### src/rtl/ps2_host_tx_if.sv
// ps2_host_tx_if: byte-level command handshake between a client and the PS/2 host transmitter.
//   tx_data  - byte to send, LSB first (client -> transmitter)
//   tx_valid - tx_data is valid (client -> transmitter)
//   tx_ready - transmitter can accept a byte (transmitter -> client)
//   busy     - a transfer is in progress (transmitter -> client)
//   tx_done  - one-cycle pulse, transfer acknowledged by the device (transmitter -> client)
//   tx_error - one-cycle pulse, transfer failed: timeout or missing ack (transmitter -> client)
interface ps2_host_tx_if;
   logic [7:0] tx_data;
   logic       tx_valid;
   logic       tx_ready;
   logic       busy;
   logic       tx_done;
   logic       tx_error;

   modport master (
      output tx_data,
      output tx_valid,
      input  tx_ready,
      input  busy,
      input  tx_done,
      input  tx_error
   );

   modport slave (
      input  tx_data,
      input  tx_valid,
      output tx_ready,
      output busy,
      output tx_done,
      output tx_error
   );
endinterface

### src/rtl/ps2_host_tx.sv
// ps2_host_tx: host-to-device PS/2 transmitter. Takes one command byte over a valid/ready
// handshake, performs the request-to-send sequence (clock inhibit, start bit), shifts out
// 8 data bits, odd parity and stop on device clock falling edges, then checks the device ack.
// The PS/2 lines are only ever pulled low through open-drain enables.
//   clock       - system clock (50 MHz)
//   anti_reset  - asynchronous active-low reset
//   tx_if       - command handshake and status (slave side)
//   ps2_clk_in  - raw ps2_clk pin level
//   ps2_data_in - raw ps2_data pin level
//   ps2_clk_oe  - 1 pulls ps2_clk low, 0 leaves it high-Z
//   ps2_data_oe - 1 pulls ps2_data low, 0 leaves it high-Z
module ps2_host_tx #(
   parameter int unsigned INHIBIT_CYCLES = 5000,
   parameter int unsigned TIMEOUT_CYCLES = 750000,
   parameter int unsigned FILTER_LEN     = 8
) (
   input  logic         clock,
   input  logic         anti_reset,
   ps2_host_tx_if.slave tx_if,
   input  logic         ps2_clk_in,
   input  logic         ps2_data_in,
   output logic         ps2_clk_oe,
   output logic         ps2_data_oe
);

   localparam int unsigned IW = (INHIBIT_CYCLES > 2) ? $clog2(INHIBIT_CYCLES) : 1;
   localparam int unsigned TW = (TIMEOUT_CYCLES > 2) ? $clog2(TIMEOUT_CYCLES) : 1;
   localparam int unsigned FW = (FILTER_LEN > 2) ? $clog2(FILTER_LEN) : 1;

   typedef enum logic [2:0] {
      StIdle, StInhibit, StSend, StAck, StWaitIdle, StDone
   } state_e;

   // Input conditioning: index 0 is ps2_clk, index 1 is ps2_data.
   logic [1:0]    sync1_q, sync2_q, filt_q;
   logic [FW-1:0] fcnt_q [2];
   logic          clk_prev_q;

   always_ff @(posedge clock or negedge anti_reset) begin
      if (!anti_reset) begin
         sync1_q    <= 2'b11;
         sync2_q    <= 2'b11;
         filt_q     <= 2'b11;
         fcnt_q[0]  <= '0;
         fcnt_q[1]  <= '0;
         clk_prev_q <= 1'b1;
      end else begin
         sync1_q    <= {ps2_data_in, ps2_clk_in};
         sync2_q    <= sync1_q;
         clk_prev_q <= filt_q[0];
         for (int i = 0; i < 2; i++) begin
            // Level flips only after FILTER_LEN consecutive disagreeing samples.
            if (sync2_q[i] == filt_q[i]) begin
               fcnt_q[i] <= '0;
            end else if (fcnt_q[i] == FW'(FILTER_LEN - 1)) begin
               filt_q[i] <= sync2_q[i];
               fcnt_q[i] <= '0;
            end else begin
               fcnt_q[i] <= fcnt_q[i] + FW'(1);
            end
         end
      end
   end

   logic fall;
   logic lines_idle;
   assign fall       = clk_prev_q & ~filt_q[0];
   assign lines_idle = &filt_q;

   state_e        state_q, state_d;
   logic [IW-1:0] inh_cnt_q, inh_cnt_d;
   logic [TW-1:0] to_cnt_q, to_cnt_d;
   logic [3:0]    bit_cnt_q, bit_cnt_d;
   logic [9:0]    shift_q, shift_d;
   logic          data_oe_q, data_oe_d;
   logic          ack_q, ack_d;
   logic          done_q, done_d;
   logic          error_q, error_d;
   logic          inh_last;
   logic          timeout;

   assign inh_last = (inh_cnt_q == IW'(INHIBIT_CYCLES - 1));
   assign timeout  = (to_cnt_q == TW'(TIMEOUT_CYCLES - 1));

   always_ff @(posedge clock or negedge anti_reset) begin
      if (!anti_reset) begin
         state_q   <= StIdle;
         inh_cnt_q <= '0;
         to_cnt_q  <= '0;
         bit_cnt_q <= '0;
         shift_q   <= '0;
         data_oe_q <= 1'b0;
         ack_q     <= 1'b1;
         done_q    <= 1'b0;
         error_q   <= 1'b0;
      end else begin
         state_q   <= state_d;
         inh_cnt_q <= inh_cnt_d;
         to_cnt_q  <= to_cnt_d;
         bit_cnt_q <= bit_cnt_d;
         shift_q   <= shift_d;
         data_oe_q <= data_oe_d;
         ack_q     <= ack_d;
         done_q    <= done_d;
         error_q   <= error_d;
      end
   end

   always_comb begin
      state_d   = state_q;
      inh_cnt_d = inh_cnt_q;
      to_cnt_d  = to_cnt_q;
      bit_cnt_d = bit_cnt_q;
      shift_d   = shift_q;
      data_oe_d = data_oe_q;
      ack_d     = ack_q;
      done_d    = 1'b0;
      error_d   = 1'b0;
      unique case (state_q)
         StIdle: begin
            data_oe_d = 1'b0;
            if (tx_if.tx_valid) begin
               // Frame tail {stop, parity, data}; a 1 shifts in behind so bit 10 releases.
               shift_d   = {1'b1, ~^tx_if.tx_data, tx_if.tx_data};
               inh_cnt_d = '0;
               state_d   = StInhibit;
            end
         end
         StInhibit: begin
            if (inh_last) begin
               data_oe_d = 1'b1;  // start bit stays driven after the clock is released
               to_cnt_d  = '0;
               bit_cnt_d = '0;
               state_d   = StSend;
            end else begin
               inh_cnt_d = inh_cnt_q + IW'(1);
            end
         end
         StSend: begin
            if (fall) begin
               to_cnt_d  = '0;
               bit_cnt_d = bit_cnt_q + 4'd1;
               if (bit_cnt_q == 4'd10) begin
                  ack_d   = filt_q[1];
                  state_d = StAck;
               end else begin
                  data_oe_d = ~shift_q[0];
                  shift_d   = {1'b1, shift_q[9:1]};
               end
            end else if (timeout) begin
               error_d   = 1'b1;
               data_oe_d = 1'b0;
               state_d   = StIdle;
            end else begin
               to_cnt_d = to_cnt_q + TW'(1);
            end
         end
         StAck: begin
            to_cnt_d = to_cnt_q + TW'(1);
            if (ack_q) begin
               error_d = 1'b1;
               state_d = StIdle;
            end else begin
               state_d = StWaitIdle;
            end
         end
         StWaitIdle: begin
            if (lines_idle) begin
               done_d  = 1'b1;
               state_d = StDone;
            end else if (fall) begin
               to_cnt_d = '0;
            end else if (timeout) begin
               error_d   = 1'b1;
               data_oe_d = 1'b0;
               state_d   = StIdle;
            end else begin
               to_cnt_d = to_cnt_q + TW'(1);
            end
         end
         StDone: begin
            // Holds tx_ready low during the tx_done pulse.
            state_d = StIdle;
         end
         default: state_d = StIdle;
      endcase
   end

   assign ps2_clk_oe     = (state_q == StInhibit);
   assign ps2_data_oe    = data_oe_q | ((state_q == StInhibit) & inh_last);
   assign tx_if.tx_ready = (state_q == StIdle);
   assign tx_if.busy     = (state_q != StIdle);
   assign tx_if.tx_done  = done_q;
   assign tx_if.tx_error = error_q;

endmodule

### src/flat_wrapper.sv
// flat-port wrapper written by rule: the top's interface ports become plain ports
module ps2_host_tx_flat 
#(
   parameter int unsigned INHIBIT_CYCLES = 5000,
   parameter int unsigned TIMEOUT_CYCLES = 750000,
   parameter int unsigned FILTER_LEN     = 8
)
  (clock, anti_reset, ps2_clk_in, ps2_data_in, ps2_clk_oe, ps2_data_oe, tx_if_tx_data, tx_if_tx_valid, tx_if_tx_ready, tx_if_busy, tx_if_tx_done, tx_if_tx_error);
  ps2_host_tx_if tx_if_i ();
  input  logic clock;
  input  logic anti_reset;
  input  logic ps2_clk_in;
  input  logic ps2_data_in;
  output logic ps2_clk_oe;
  output logic ps2_data_oe;
  input wire logic [$bits(tx_if_i.tx_data)-1:0] tx_if_tx_data;
  input wire logic [$bits(tx_if_i.tx_valid)-1:0] tx_if_tx_valid;
  output wire logic [$bits(tx_if_i.tx_ready)-1:0] tx_if_tx_ready;
  output wire logic [$bits(tx_if_i.busy)-1:0] tx_if_busy;
  output wire logic [$bits(tx_if_i.tx_done)-1:0] tx_if_tx_done;
  output wire logic [$bits(tx_if_i.tx_error)-1:0] tx_if_tx_error;
  assign tx_if_i.tx_data = tx_if_tx_data;
  assign tx_if_i.tx_valid = tx_if_tx_valid;
  assign tx_if_tx_ready = tx_if_i.tx_ready;
  assign tx_if_busy = tx_if_i.busy;
  assign tx_if_tx_done = tx_if_i.tx_done;
  assign tx_if_tx_error = tx_if_i.tx_error;
  ps2_host_tx #(.INHIBIT_CYCLES(INHIBIT_CYCLES), .TIMEOUT_CYCLES(TIMEOUT_CYCLES), .FILTER_LEN(FILTER_LEN)) u_core (.clock(clock), .anti_reset(anti_reset), .tx_if(tx_if_i), .ps2_clk_in(ps2_clk_in), .ps2_data_in(ps2_data_in), .ps2_clk_oe(ps2_clk_oe), .ps2_data_oe(ps2_data_oe));
endmodule
### config.mk
export PLATFORM = ihp-sg13g2
export DESIGN_NAME = ps2_host_tx_flat
export DESIGN_NICKNAME = d
export VERILOG_FILES = /design/src/rtl/ps2_host_tx_if.sv /design/src/rtl/ps2_host_tx.sv /design/src/flat_wrapper.sv
export SDC_FILE = /design/constraint.sdc
export NUM_CORES = 1
export LEC_CHECK = 0
export CORE_MARGIN = 22
export CORE_UTILIZATION = 35
export DETAILED_ROUTE_END_ITERATION = 10
export DONT_BUFFER_PORTS = 1
export GPL_TIMING_DRIVEN = 0
export PLACE_DENSITY = 0.63
export SYNTH_ARGS = -nofsm -noshare
export SYNTH_HDL_FRONTEND = slang
export SYNTH_SLANG_ARGS = --single-unit
### constraint.sdc
create_clock -name clock -period 1.35 [get_ports clock]
set_input_delay 0.27 -clock clock [delete_from_list [all_inputs] [get_ports clock]]
set_output_delay 0.27 -clock clock [all_outputs]
set_load 0.03 [all_outputs]
==> run summary, run 1 <==
maxcap violations = 0
HPWL Detailed = 7044 um
starting density of the core = 35.77%
antenna violations before repair = 0
register area share after synthesis = 51.61%
Detailed Route Iter0 Violations = 197
cells after synthesis = 369
filler instances = 1030
share of layout cells above drive strength 1 = 22.15%
Final Hold Fails = 0
Sequential Power Share = 48.4%
CP Max Fanout = 5
synth-to-layout area growth = 25.28%
Net Sw Power = 0.001772 W
DRC viols = 0
Post-Place Cells = 380
simple logic cell fraction of the synthesized area = 21.26%
synthesis warning total = 1
Tot GR Track Use = 4.929%
Compound-Gate Fraction of Synth Area = 11.30%
Mean Syn Cell Area = 17.23 um2
Worst Hold Class = input port to asynchronous set/reset pin
via count = 3105
vias in the first global route = 2944
worst setup margin = -0.06061 ns
Slew @ Worst Pin = 0.3928 ns
DRT antenna net count = 0
Tmin final = 1.411 ns
power density cells = 887.2 nW/um2
Switching Fraction = 25.07%
Arrival @ worst endpoint = 1.60 ns
CORE AREA = 17780 um2
#FFs+latches synth = 67
wire length per cell = 25.38 um
Main synth FF type = dfrbpq_1
Port Buffers = 0
DR pass1 iterations = 4
leakage = 669.3 nW
global-route wire length before repair = 18000 um
Max-Slew Margin vs Limit = 84.34%
worst-skew pair later-pin latency = 0.33 ns
final wirelength = 12030 um
final setup fails = 17
clock slew at reported path FFs = 0.03 ns
Hold WS = 0.05447 ns
CTS buffer count = 17
global route overflow = 0
CTS tree = done
CTS sink count = 67
commonest non-fill, non-tap cell in the layout = dfrbpq_1
area of the multi-input gates = 3045 um2
count of pins over their slew limit = 0
largest net degree at the start of global routing = 68
XOR/XNOR Fraction of Synth Area = 6.391%
proportion of synthesized area in mux cells = 5.992%
Worst Clk Skew = 0.004337 ns
Pwr Total = 0.007069 W
synthesized net count = 382
CP required = 1.54 ns
number of max-fanout violations in the final report = 1
Comb power frac = 30.2%
total internal power = 0.005296 W
Mapped Area = 6359 um2
run status = finished with violations
register area = 3304 um2
Netlist cell types = 29
NumNets Final = 476
Placer Congestion = 0.4680
unrepaired setup endpoints after global routing = yes
largest family of logic cells by synthesized area = simple AND/OR/NAND/NOR gates
violated checks = fanout limit, setup timing
cell row count = 35
post-DR vias/cell = 6.551
Root Buffer = buf_4
Tapcells = 0
Crit Path Class = flip-flop to flip-flop
Max Fclk = 0.7089 GHz
clock network power share = 21.4%
depth of the CTS H-tree = 4
most frequent cells in the layout = 55 x dfrbpq_1, 53 x buf_1, 38 x o21ai_1, 30 x nor2_1, 30 x buf_8
antenna cells = 0
clock buffer depth = 2
CP endpoint kind = flip-flop
Finished Layout Cells = 474
chip height = 178.8 um
CP Launch Type = flip-flop
Die Width = 178.8 um
Max VDD drop = 8902 uV
num ports = 19
Final Cycle Share = 104.5%
die area = 31970 um2
==> layout make-up <==
class                           instances  share of cell area, %
Clock inverter                         13                 0.8882
Sequential cell                        67                  41.47
Inverter                               16                  1.184
Timing Repair Buffer                   77                  11.23
Buffer                                 10                  2.095
Clock buffer                           17                  4.919
Multi-Input combinational cell        274                  38.21
==> Yosys cell counts, types with 3 or more instances <==
master	number	area share [%]
o21ai_1	38	5.4
nand4_1	12	2.1
nand3b_1	3	0.60
buf_2	3	0.43
dfrbpq_1	67	52
inv_1	16	1.4
and3_1	3	0.60
or2_1	7	1.0
nor2_1	33	3.8
a22oi_1	4	0.68
xor2_1	12	2.7
buf_1	6	0.68
nor4_1	10	1.7
a21oi_1	18	2.6
nand2b_1	7	1.0
nand3_1	17	2.4
nor2b_1	4	0.57
nand2_1	30	3.4
mux2_1	21	6.0
and2_1	11	1.6
a21o_1	12	2.4
xnor2_1	16	3.7
nor3_1	11	1.6
==> worst paths after layout <==
check | cells after the start | endpoint | start | slack [ns]
max in group asynchronous | 0 | u_core.shift_q[3]$_DFFE_PN0P_ | anti_reset | 1.24
worst min-delay path | 0 | u_core.to_cnt_q[3]$_DFFE_PN0P_ | anti_reset | 0.05
worst min register to register | 0 | u_core.sync2_q[0]$_DFF_PN1_ | u_core.sync1_q[0]$_DFF_PN1_ | 0.19
worst max-delay path | 10 | u_core.to_cnt_q[1]$_DFFE_PN0P_ | u_core.state_q[2]$_DFFE_PN0P_ | -0.06
worst max register to register | 10 | u_core.to_cnt_q[1]$_DFFE_PN0P_ | u_core.state_q[2]$_DFFE_PN0P_ | -0.06
min in group clock | 2 | u_core.shift_q[5]$_DFFE_PN0P_ | tx_if_tx_data[5] | 0.16
==> routing by layer <==
| metal | vias to the layer above | global-route usage, % | wire length, um |
|---|---|---|---|
| Metal5 | - | 0 | 25 |
| Metal4 | 2 | 0.2168 | 784 |
| Metal3 | 123 | 7.211 | 4605 |
| Metal2 | 1438 | 13.02 | 6615 |
| Metal1 | 1542 | - | - |
==> flip-flops by register name, indices dropped and copies added (netlist names) <==
| name | cells |
|---|---|
| u_core.ack_q | 1 |
| u_core.to_cnt_q | 20 |
| u_core.shift_q | 10 |
| u_core.tx_if.tx_done | 1 |
| u_core.tx_if.tx_error | 1 |
| u_core.inh_cnt_q | 13 |
| u_core.filt_q | 2 |
| u_core.state_q | 3 |
| u_core.fcnt_q | 6 |
| u_core.bit_cnt_q | 4 |
| u_core.data_oe_q | 1 |
| u_core.clk_prev_q | 1 |
| u_core.sync2_q | 2 |
| u_core.sync1_q | 2 |
==> metrics by stage <==
stage | setup TNS, ns | setup WS, ns | utilization (%) | cell area, um2
6_report | -0.6011 | -0.06061 | 44.81 | 7967
5_1_grt | -2.828 | -0.1476 | 44.81 | 7967
4_1_cts | -0.9916 | -0.09720 | 41.69 | 7414
3_5_place_dp | -11.71 | -0.5873 | 36.26 | 6447
3_3_place_gp | -4.399 | -0.2363 | 35.81 | 6367
2_1_floorplan | 0 | 0.01106 | - | 6367
==> what timing repair did <==
item                                    4_1_cts  5_1_grt
setup buffers                                35       34
gates resized for setup                      52       52
pin swaps                                    20       38
endpoints found under the setup margin       46       48
cloned                                        0        0
hold buffers                                  2        0
hold endpoints to repair                      2        0
==> power groups by stage <==
stage	Sequential (W)	Clock (W)	Combinational (W)
after floorplan	0.00339	0	0.00103
after global placement	0.00343	0	0.00126
after detailed placement	0.00344	0	0.00134
after CTS	0.00342	0.00154	0.00164
after global routing	0.00346	0.00163	0.00229
final	0.00342	0.00151	0.00213
==> worst max-delay path, stage by stage, from the launching register on <==
cell and delay (ns):
dfrbpq_1 0.18, buf_2 0.08, buf_8 0.07, buf_1 0.07, nor2b_2 0.14, nand2_2 0.06, o21ai_1 0.20, buf_2 0.14
and2_2 0.13, nand2_1 0.08, o21ai_1 0.11
==> cells by family after synthesis <==
logic type | count (synthesis)
XOR/XNOR | 28
multiplexers | 21
AO/OA/AOI/OAI | 73
flip-flops | 67
AND/OR/NAND/NOR | 152
buffers and inverters | 28
(Power assumes the default switching activity.)
==> inputs of run 2 (changes only) <==
--- a/config.mk
+++ b/config.mk
@@ -10,7 +10,7 @@
 export DETAILED_ROUTE_END_ITERATION = 10
 export DONT_BUFFER_PORTS = 1
 export GPL_TIMING_DRIVEN = 0
-export PLACE_DENSITY = 0.63
+export PLACE_DENSITY = 0.61
 export SYNTH_ARGS = -nofsm -noshare
 export SYNTH_HDL_FRONTEND = slang
 export SYNTH_SLANG_ARGS = --single-unit
==> constraint.sdc (replaced) <==
create_clock -name clock -period 1.3 [get_ports clock]
set_input_delay 0.26 -clock clock [delete_from_list [all_inputs] [get_ports clock]]
set_output_delay 0.26 -clock clock [all_outputs]
set_load 0.03 [all_outputs]
==> run 2 against run 1 <==
The flow still finishes with violations (fanout limit, setup timing). Non-clock buffer count grew 6. Critical path type unchanged. Power grew 0.78%. Fmax shrank 0.99%.
==> run summary, run 2 (synthesis gave the netlist of run 1 again) <==
run status = finished with violations
violated checks = fanout limit, setup timing
power density cells = 903.8 nW/um2
DRC viols = 0
Final Cycle Share = 109.6%
synth-to-layout area growth = 23.94%
reg2reg end = u_core.to_cnt_q[6]$_DFFE_PN0P_
CP max-delay cell = dfrbpq_1
maxcap violations = 0
Die Width = 178.8 um
design area = 7882 um2
Area after DPL = 6447 um2
Root Buffer = buf_4
leakage = 667.5 nW
NumNets Final = 482
DRT antenna net count = 0
CP Launch Type = flip-flop
CTS sink count = 67
CORE AREA = 17780 um2
CP peak stage delay = 0.18 ns
critical path launch point = u_core.state_q[2]$_DFFE_PN0P_
CTS tree = done
Top reg by flops = u_core.to_cnt_q
biggest regs = u_core.to_cnt_q (20), u_core.inh_cnt_q (13), u_core.shift_q (10)
Detailed Route Iter0 Violations = 128
die area = 31970 um2
Post-Place Cells = 380
Crit Path Class = flip-flop to flip-flop
worst-skew pair later-pin latency = 0.33 ns
clock buffer depth = 2
Tmin final = 1.425 ns
chip height = 178.8 um
final setup fails = 37
global route overflow = 0
count of pins over their slew limit = 0
Max Fclk = 0.7019 GHz
r2r worst-path depth = 11
vias in the first global route = 2892
most frequent cells in the layout = 58 x buf_1, 50 x dfrbpq_1, 38 x o21ai_1, 29 x nor2_1, 28 x nand2_1
Largest delay share family, worst path = buffers and inverters
CTS buffer count = 17
max FFs per register = 20
Critical Path, Cell by Cell = buf_2 > buf_8 > buf_2 > nor2b_2 > buf_1 > and2_2 > a21oi_2 > buf_8 > a21o_2 > nor3_2 > a21o_1
cell row count = 35
starting density of the core = 35.77%
reg-to-reg slack, setup = -0.12 ns
antenna violations before repair = 0
wire length per cell = 24.16 um
via count = 2925
post-DR vias/cell = 6.094
Tapcells = 0
commonest non-fill, non-tap cell in the layout = buf_1
unrepaired setup endpoints after global routing = yes
number of max-fanout violations in the final report = 1
global-route wire length before repair = 17660 um
Finished Layout Cells = 480
CP required = 1.52 ns
CP endpoint kind = flip-flop
Port Buffers = 0
Placer Congestion = 0.4654
Arrival @ worst endpoint = 1.64 ns
depth of the CTS H-tree = 4
worst setup margin = -0.1247 ns
HPWL Detailed = 6954 um
Crit Reg-Reg Startpoint = u_core.state_q[2]$_DFFE_PN0P_
Worst Hold Class = input port to asynchronous set/reset pin
final wirelength = 11600 um
Max-Slew Margin vs Limit = 84.76%
clock slew at reported path FFs = 0.03 ns
largest net degree at the start of global routing = 68
Worst Clk Skew = 0.002919 ns
CP bufs+invs = 5
num ports = 19
CP Max Fanout = 5
Slew @ Worst Pin = 0.3821 ns
DR pass1 iterations = 4
Final Hold Fails = 0
Max VDD drop = 14000 uV
antenna cells = 0
share of layout cells above drive strength 1 = 22.71%
Tot GR Track Use = 4.863%
==> run 2: repair_timing <==
action	in CTS	in global routing
resized for setup	66	35
setup endpoints to repair	52	47
hold buffers	2	0
setup buffers	29	44
pin swaps	17	26
hold endpoints to repair	2	0
==> run 2: area by class of cell <==
class	count	area [um2]
Fill cell	1061	9899
Sequential cell	67	3313
Multi-Input combinational cell	274	3039
Timing Repair Buffer	83	838.3
Clock buffer	17	391.9
Buffer	10	132.5
Inverter	16	96.16
Clock inverter	13	70.76
==> run 2: metrics by stage <==
step	setup slack (ns)	utilization (%)	power (W)	TNS, ns	hold WS [ns]
floorplan	0.02169	-	0.004594	0	0.1836
global placement	-0.3026	35.81	0.004880	-6.554	0.1845
detailed placement	-0.5862	36.26	0.004955	-13.18	0.1842
CTS	-0.1422	41.92	0.006925	-2.671	0.04831
global route	-0.1990	44.33	0.007462	-5.910	0.03094
finish	-0.1247	44.33	0.007124	-2.652	0.03197
==> run 2: where the power goes <==
| group | switching (W) | internal (W) |
|---|---|---|
| logic | 0.000974 | 0.00101 |
| clock network | 0.000623 | 0.000957 |
| registers | 0.000199 | 0.00336 |
==> run 2: worst max path at each step <==
stage	cells after the start	slack, ns	end
4_1_cts	9	-0.14	u_core.shift_q[2]$_DFFE_PN0P_
5_1_grt	9	-0.20	u_core.shift_q[1]$_DFFE_PN0P_
6_report	11	-0.12	u_core.to_cnt_q[6]$_DFFE_PN0P_
2_1_floorplan	8	0.02	u_core.to_cnt_q[11]$_DFFE_PN0P_
3_3_place_gp	7	-0.30	u_core.to_cnt_q[12]$_DFFE_PN0P_
3_5_place_dp	12	-0.59	u_core.to_cnt_q[12]$_DFFE_PN0P_
==> run 2: layer usage <==
layer | vias up | part of all wire, % | wire (um) | track usage [%]
Metal5 | - | 0 | 0 | 0
Metal4 | 0 | 2.3 | 266 | 0.02891
Metal3 | 60 | 40 | 4658 | 7.442
Metal2 | 1315 | 58 | 6670 | 12.60
Metal1 | 1550 | - | - | -
